**src/rtl/data_mem_rv.sv**
```systemverilog
// Word-organised data memory for an RV32I core: byte/half/word loads and stores,
// configurable wait states, one-cycle Ready pulse and a post-reset clearing sweep.
module data_mem_rv #(
   parameter int DEPTH   = 64,
   parameter int LATENCY = 1
) (
   input  logic        clk,
   input  logic        reset,
   input  logic        MemRead,
   input  logic        MemWrite,
   input  logic [2:0]  Funct3,
   input  logic [31:0] MemSum,
   input  logic [31:0] WriteData,
   output logic [31:0] ReadData,
   output logic        Ready,
   output logic        Busy,
   output logic [1:0]  ErrCode
);
   localparam int AW = $clog2(DEPTH);

   typedef enum logic [1:0] {CLEAR, IDLE, WAIT, DONE} state_t;

   state_t        state, state_nx;
   logic [AW-1:0] clr_idx;
   logic [2:0]    wait_cnt;
   logic          lat_read, lat_write;
   logic [2:0]    lat_f3;
   logic [31:0]   lat_addr, lat_wdata;
   logic [31:0]   mem [DEPTH];

   logic          accept, enter_done, commit;
   logic          cur_read, cur_write;
   logic [2:0]    cur_f3;
   logic [31:0]   cur_addr;
   logic          illegal, range_err, misalign;
   logic [1:0]    err;
   logic [31:0]   rd_word, load_val;
   logic [7:0]    rd_byte;
   logic [15:0]   rd_half;
   logic [3:0]    lane_en;
   logic [31:0]   wdata_rep;

   assign accept = (state == IDLE) && (MemRead || MemWrite);

   // With LATENCY=0 DONE is entered on the acceptance edge itself, so the
   // live inputs stand in for the latched copy while still in IDLE.
   always_comb begin
      if (state == IDLE) begin
         cur_read  = MemRead;
         cur_write = MemWrite;
         cur_f3    = Funct3;
         cur_addr  = MemSum;
      end else begin
         cur_read  = lat_read;
         cur_write = lat_write;
         cur_f3    = lat_f3;
         cur_addr  = lat_addr;
      end
   end

   always_comb begin
      illegal = cur_read && cur_write;
      case (cur_f3)
         3'b000, 3'b001, 3'b010: ;
         3'b100, 3'b101:         if (cur_write) illegal = 1'b1;
         default:                illegal = 1'b1;
      endcase
      range_err = {2'b00, cur_addr[31:2]} >= 32'(DEPTH);
      misalign  = ((cur_f3[1:0] == 2'b01) && cur_addr[0]) ||
                  ((cur_f3[1:0] == 2'b10) && (cur_addr[1:0] != 2'b00));
      if (illegal)        err = 2'b11;
      else if (range_err) err = 2'b10;
      else if (misalign)  err = 2'b01;
      else                err = 2'b00;
   end

   always_comb begin
      rd_word = mem[cur_addr[AW+1:2]];
      rd_byte = rd_word[8*cur_addr[1:0] +: 8];
      rd_half = cur_addr[1] ? rd_word[31:16] : rd_word[15:0];
      case (cur_f3)
         3'b000:  load_val = {{24{rd_byte[7]}}, rd_byte};
         3'b001:  load_val = {{16{rd_half[15]}}, rd_half};
         3'b010:  load_val = rd_word;
         3'b100:  load_val = {24'd0, rd_byte};
         3'b101:  load_val = {16'd0, rd_half};
         default: load_val = '0;
      endcase
   end

   // NOTE: every output of a combinational block gets a default first so no latch is inferred.
   always_comb begin
      state_nx = state;
      case (state)
         CLEAR: if (clr_idx == AW'(DEPTH - 1)) state_nx = IDLE;
         IDLE:  if (accept) state_nx = (LATENCY == 0) ? DONE : WAIT;
         WAIT:  if (wait_cnt == 3'd0) state_nx = DONE;
         DONE:  state_nx = IDLE;
         default: state_nx = CLEAR;
      endcase
   end

   assign enter_done = (state_nx == DONE) && (state != DONE);
   assign commit     = (state == DONE) && lat_write && (err == 2'b00);
   assign Busy       = (state != IDLE);
   assign Ready      = (state == DONE);
   assign ErrCode    = (state == DONE) ? err : 2'b00;

   // NOTE: sequential state uses non-blocking assignments so every register samples pre-edge values.
   always_ff @(posedge clk or posedge reset) begin
      if (reset) begin
         state     <= CLEAR;
         clr_idx   <= '0;
         wait_cnt  <= '0;
         lat_read  <= 1'b0;
         lat_write <= 1'b0;
         lat_f3    <= '0;
         lat_addr  <= '0;
         lat_wdata <= '0;
         ReadData  <= '0;
      end else begin
         state <= state_nx;
         if (state == CLEAR) clr_idx <= clr_idx + AW'(1);
         if (accept) begin
            lat_read  <= MemRead;
            lat_write <= MemWrite;
            lat_f3    <= Funct3;
            lat_addr  <= MemSum;
            lat_wdata <= WriteData;
            wait_cnt  <= 3'(LATENCY - 1);
         end else if (state == WAIT) begin
            wait_cnt <= wait_cnt - 3'd1;
         end
         if (enter_done) begin
            if (err != 2'b00) ReadData <= '0;
            else if (cur_read) ReadData <= load_val;
         end
      end
   end

   always_comb begin
      case (lat_f3[1:0])
         2'b00:   begin lane_en = 4'b0001 << lat_addr[1:0];              wdata_rep = {4{lat_wdata[7:0]}};  end
         2'b01:   begin lane_en = lat_addr[1] ? 4'b1100 : 4'b0011;       wdata_rep = {2{lat_wdata[15:0]}}; end
         2'b10:   begin lane_en = 4'b1111;                               wdata_rep = lat_wdata;            end
         default: begin lane_en = 4'b0000;                               wdata_rep = lat_wdata;            end
      endcase
   end

   // NOTE: the array itself has no reset; the CLEAR sweep zeroes it one word per cycle instead.
   always_ff @(posedge clk) begin
      if (state == CLEAR) begin
         mem[clr_idx] <= '0;
      end else if (commit) begin
         for (int b = 0; b < 4; b++)
            if (lane_en[b]) mem[lat_addr[AW+1:2]][8*b +: 8] <= wdata_rep[8*b +: 8];
      end
   end
endmodule
```
**config.mk**
```make
export PLATFORM = asap7
export DESIGN_NAME = data_mem_rv
export DESIGN_NICKNAME = d
export VERILOG_FILES = /design/src/rtl/data_mem_rv.sv
export SDC_FILE = /design/constraint.sdc
export NUM_CORES = 2
export LEC_CHECK = 0
export BUFFER_PORTS_ARGS = -buffer_cell BUFx2_ASAP7_75t_R
export CAP_MARGIN = 0
export CORE_ASPECT_RATIO = 1.2
export CORE_UTILIZATION = 55
export CORNER = WC
export CTS_BUF_LIST = BUFx4_ASAP7_75t_R BUFx8_ASAP7_75t_R
export DETAILED_ROUTE_END_ITERATION = 10
export PLACE_DENSITY_LB_ADDON = 0.15
export SETUP_SLACK_MARGIN = 15.0
export SYNTH_ARGS = -nofsm -noshare
export SYNTH_HDL_FRONTEND = slang
export SYNTH_SLANG_ARGS = --single-unit
```
**constraint.sdc**
```tcl
# times in ps, capacitances in fF
create_clock -name clk -period 770 [get_ports clk]
set_clock_uncertainty 15 [all_clocks]
set_input_delay 38.5 -clock clk [delete_from_list [all_inputs] [get_ports clk]]
set_output_delay 38.5 -clock clk [all_outputs]
set_load 1 [all_outputs]
```
==> Yosys cells after proc, flatten, opt, wreduce, memory -nomap -nowiden <==
Memories as Yosys holds them, arrays and structs flattened.
Cells that the tools add are included.
{ "op_classes": {"addsub": 2, "n_mul": 0, "div_mod_pow": 0, "n_lt_le_gt_ge": 1, "eq_ne": 15, "n_shift": 2, "mux": 44, "n_bitwise": 0, "n_reduce_logical": 22} }
{ "op_table": {"columns": ["op", "n"], "rows": [
  ["$pmux 32 s5", 1],
  ["$mux 32", 4],
  ["$pmux 32 s2", 1],
  ["$reduce_or 32->1", 1],
  ["$shiftx 32x6->8", 1],
  ["$ge 30x7->1 const B", 1],
  ["$mux 1", 22],
  ["$mux 16", 1],
  ["$mux 2", 6],
  ["$pmux 4 s3", 1],
  ["$eq 2x2->1 const B", 5],
  ["$mux 3", 3],
  ["$mux 4", 2],
  ["$pmux 2 s4", 1],
  ["$reduce_bool 2->1", 4],
  ["$logic_and 1x1->1", 7],
  ["$add 6x1->6 const B", 1],
  ["$eq 2x1->1 const B", 3],
  ["$eq 3x3->1 const B", 2],
  ["$eq 6x6->1 const B", 1],
  ["$logic_not 2->1", 3],
  ["$logic_not 3->1", 2],
  ["$mux 6", 1],
  ["$shl 1x2->4 const A", 1],
  ["10 further kinds", 11]
]} }
{ "word_totals": {"regBits": 112, "latch_bits": 0, "ram_bits": 2048, "rom_bits": 0, "out_inout_bits": 36, "wordCells": 96, "memories": 1} }
{ "memory_table": {"columns": ["memory", "depth", "word_bits", "read_ports", "rd_clocked_by_memory_dff", "write_ports", "line_no", "text"], "rows": [
  ["mem", 64, 32, 1, 0, 1, "29", "logic [31:0] mem [DEPTH];"]
]} }

==> Logic depth before layout (Yosys ltp) <==
{ "depth": {"ltp_word": 15, "mapped_depth": 18, "ltp_nobuf": 12} }

==> Worst setup path before layout <==
Ideal clock, no wire load.
{ "synth_path": {"path_type": "register to register", "from": "register state[0]", "to": "register ReadData[1]", "arrival_time_ps": 746.4, "slack_ps": -30.0, "path_stages_with_launch": 16, "path_buffers": 5, "path_cell_list": "DFFASRHQNx1 -> BUFx3 -> OR3x1 -> BUFx3 -> BUFx4f -> BUFx3 -> BUFx2 -> AO21x1 -> OA211x2 -> AO221x1 -> OA211x2 -> OR4x1 -> OR3x1 -> OA211x2 -> OA222x2 -> OAI21x1"} }
{ "synth_via": {"elab_chain_len": 11, "elab_cells_between_ends": 45, "classes_between": "1 x order compare; 11 x eq/ne; 1 x shift; 17 x mux; 14 x reduce/logical; 1 x memory"} }
{ "synth_lines": {"columns": ["item", "line_no", "text"], "rows": [
  ["from (decl)", "23", "state_t state, state_nx;"],
  ["from (signal assigned)", "122", "state <= state_nx;"],
  ["branches (longest 11 deep; another with $mem_v2 64x32)", null, null],
  ["to (signal assigned)", "136", "else if (cur_read) ReadData <= load_val;"],
  ["to (decl)", "14", "output logic [31:0] ReadData,"]
]} }
Several ways; the timed one is not identified. The select of a mux whose other input is x is not followed.
A chain may end at the register's enable or synchronous reset.

==> Worst setup path in the final report <==
{ "layout_path": {"from": "register state[0]", "to": "register ReadData[28]"} }
The elaborated chain is that of the path after synthesis.

==> metrics.txt <==
Clk Tree Root Cell=BUFx8; min Tclk post-route=880 ps; Synth Warn #=1; share of layout cells above drive strength 1=0.445; drt pass-1 iters=8; post-synth cell types=53; wire length per cell=3.47 um; register area=640 um^2; CTS tree=done; failing checks=negative setup slack; sequential element share of the synthesized area=0.415; fin crit share=1.14; Final setup viols=2080; CP arrival=1036 ps; status=finished, violations left; Total GRT Usage=0.173; Cells after Synth=11419; DRT iter0 DRCs=3304; largest net degree at the start of global routing=83; delay-heaviest family, CP=compound AO/OA/AOI/OAI gates; gpl congestion=0.649; Initial Utilization=0.552; die height=60.0 um; core area=2790 um^2; via count=119107; peak supply drop=0.00189 V; vias per cell=9.02; Post-Layout Inst Area=1710 um^2; CTS clock-pin slew for the worst setup and hold paths=25 ps; CP Class=flip-flop to flip-flop; IO buf count=106; setup ws final=-110 ps; fmax=1140 MHz; first-pass GRT wire length=64.6 mm; Slew Limit Headroom=0.186; number of diodes=0; max-slew violation count=0; crit path cell chain=BUFx3 > OR3x2 > BUFx6f > NAND2x2 > BUFx6f > BUFx12f > BUFx12f > AO221x1 > OA211x2 > AOI211x1 > BUFx6f > OA33x2 > AND4x1 > AO22x2 > OA211x2 > OR3x1; TritonCTS Buffers=272; Setup crit end kind=flip-flop; worst hold path type=input pin to flip-flop; Final HPWL DP=30.8 mm; Final Hold Viols=0; Sink Count=2160; Post-DP Area=1600 um^2; fillcell total=13635; Worst EP required=926 ps; die area=3020 um^2; area of the multi-input gates=796 um^2; CP Depth=16; syn_area_per_cell=0.135 um^2; crit-path max FO=8; Power per Cell Area=2880 nW/um^2; clk buf depth=4; die width=50.3 um; Max-Cap Viols=0; main flop type after synthesis=DFFHQNx1; ys async rst share=0.0519; final WL=45.8 mm; CP most frequent cell=BUFx6f; final-stage net count=12553; Ports=107; Hold Crit Depth=7; Area growth, synth to finish=11.2%; RSZ-0062 raised after global routing=yes; vias in the first global route=102109; CP max stage delay=111 ps; gr ovfl total=0; final core utilization=0.614; Core Rows=214; clock latency on the worst-skew pair=185 ps; antenna-violating nets left=0; startpoint types=flip-flop; LEAKAGE=28300 nW; H-tree levels=5; buffers and inverters on the worst path=6; Residual DRC=0; Worst R2R Path Depth=16; Critical Path Slowest Stage Cell=DFFASRHQNx1; Synth Register Bits=2160; Worst-Margin Slew=261 ps; synthesized cell area=1540 um^2
-- worst register-to-register path, stage delays in order (launching register included) --
cell         delay [ps]
DFFASRHQNx1         111
BUFx3                47
OR3x2                77
BUFx6f               46
NAND2x2              39
BUFx6f               47
BUFx12f              37
BUFx12f              36
AO221x1              38
OA211x2              43
AOI211x1             19
BUFx6f               36
OA33x2               60
AND4x1               36
AO22x2               53
OA211x2              74
OR3x1                53
-- metal layers --
layer / up-vias / track usage / wire (um)
M7: - / 0.00127 / 42
M6: 12 / 0.000405 / 49
M5: 57 / 0.0369 / 1520
M4: 1001 / 0.0666 / 7130
M3: 9911 / 0.350 / 21900
M2: 66158 / 0.389 / 15100
M1: 41968 / - / -
-- path summary, 6_finish.rpt --
check / startpoint / endpoint / slack (ps)
worst max-delay path: state[0]$_DFF_PP0_ / ReadData[28]$_DFFE_PP0P_ / -110
worst min-delay path: MemWrite / lat_write$_DFFE_PP0P_ / 21
worst max register to register: state[0]$_DFF_PP0_ / ReadData[28]$_DFFE_PP0P_ / -110
worst min register to register: wait_cnt[1]$_DFFE_PP0P_ / wait_cnt[1]$_DFFE_PP0P_ / 69
max in group asynchronous: reset / lat_addr[3]$_DFFE_PP0P_ / 608
min in group asynchronous: reset / lat_addr[18]$_DFFE_PP0P_ / 23
-- Yosys cell counts (34+ instances only) --
cell         number  area [um^2]
OAI22x1          40         5.83
BUFx6f          114         16.6
DFFHQNx1       2048          597
BUFx12f          34         8.92
OR2x2            60         5.25
AOI211x1         52         9.10
AND4x1           34         3.47
OA33x2           69         10.1
AO21x1         1035         90.5
NOR2x1          130         11.4
DFFASRHQNx1     112         42.5
OA211x2         511         59.6
OR4x1            38         3.88
BUFx2           759         55.3
INVx1           198         8.66
AND3x1          686         60.0
NAND2x2         239         34.8
BUFx3           195         17.1
OAI21x1          35         4.08
OR3x1           233         20.4
AO221x1         187         27.3
NAND2x1        2032          178
OA21x2         2218          226
AOI21x1          40         4.67
AND2x2          116         10.1
-- placed cells by master, fill, tap and decap left out, types with 60 or more instances in the layout --
| master | netlist | layout |
|---|---|---|
| AND3x1 | 686 | 683 |
| DFFASRHQNx1 | 112 | 112 |
| AND2x2 | 116 | 111 |
| NAND2x2 | 239 | 266 |
| DFFHQNx1 | 2048 | 2048 |
| OR2x2 | 60 | 60 |
| BUFx6f | 114 | 439 |
| BUFx8 | 0 | 344 |
| OA211x2 | 511 | 513 |
| TIEHIx1 | 1 | 112 |
| BUFx3 | 195 | 197 |
| OA21x2 | 2218 | 2218 |
| NAND2x1 | 2032 | 2021 |
| BUFx4 | 0 | 92 |
| NOR2x1 | 130 | 128 |
| BUFx2 | 759 | 1036 |
| OA33x2 | 69 | 69 |
| AO221x1 | 187 | 185 |
| OR3x1 | 233 | 230 |
| AO21x1 | 1035 | 1026 |
| INVx1 | 198 | 198 |
-- cell families after synthesis --
family | Yosys count | synth area share
AND/OR/NAND/NOR | 3607 | 0.216
buffers and inverters | 1328 | 0.0715
other | 1 | 0.0000284
flip-flops | 2160 | 0.415
AO/OA/AOI/OAI | 4318 | 0.297
XOR/XNOR | 5 | 0.000520
-- flip-flops by register name, indices dropped and copies added (netlist names), 2 cells and up --
signal / cells
lat_f3: 3
lat_wdata: 32
lat_addr: 32
ReadData: 32
state: 2
clr_idx: 6
mem: 2048
wait_cnt: 3
-- repair_timing --
item,in CTS,in global routing
setup endpoints to repair,2081,2081
cloned,23,14
endpoints found under the hold margin,194,0
pin swaps,46,43
setup buffers,25,21
hold buffers,384,0
-- through the flow --
step | total power, mW | setup WS (ps) | instances | TNS (ps) | hold slack (ps)
finish | 4.93 | -110 | 13198 | -150881 | 20.9
global placement | 2.70 | -108 | 12277 | -125670 | 64.0
CTS | 4.92 | -87.3 | 13163 | -115470 | 0.695
global route | 5.01 | -111 | 13198 | -163207 | 8.15
floorplan | 2.69 | -28.2 | 11530 | -11217 | 35.6
detailed placement | 2.70 | -113 | 12277 | -138880 | 64.2
-- cell type report --
cell class                 instances  share of cell area
multi-input combinational       7951               0.465
inverter                         201             0.00523
sequential                      2160               0.373
clock buffer                     431              0.0403
tie                              112             0.00286
tap                              536             0.00912
clock inverter                    23            0.000928
timing repair buffer            1784               0.103
-- where the power goes --
group	switching [mW]	internal, mW
Clock	0.951	1.34
Combinational	0.0155	0.0191
Sequential	0	2.57
No activity file was read; power rests on OpenSTA's default activity.
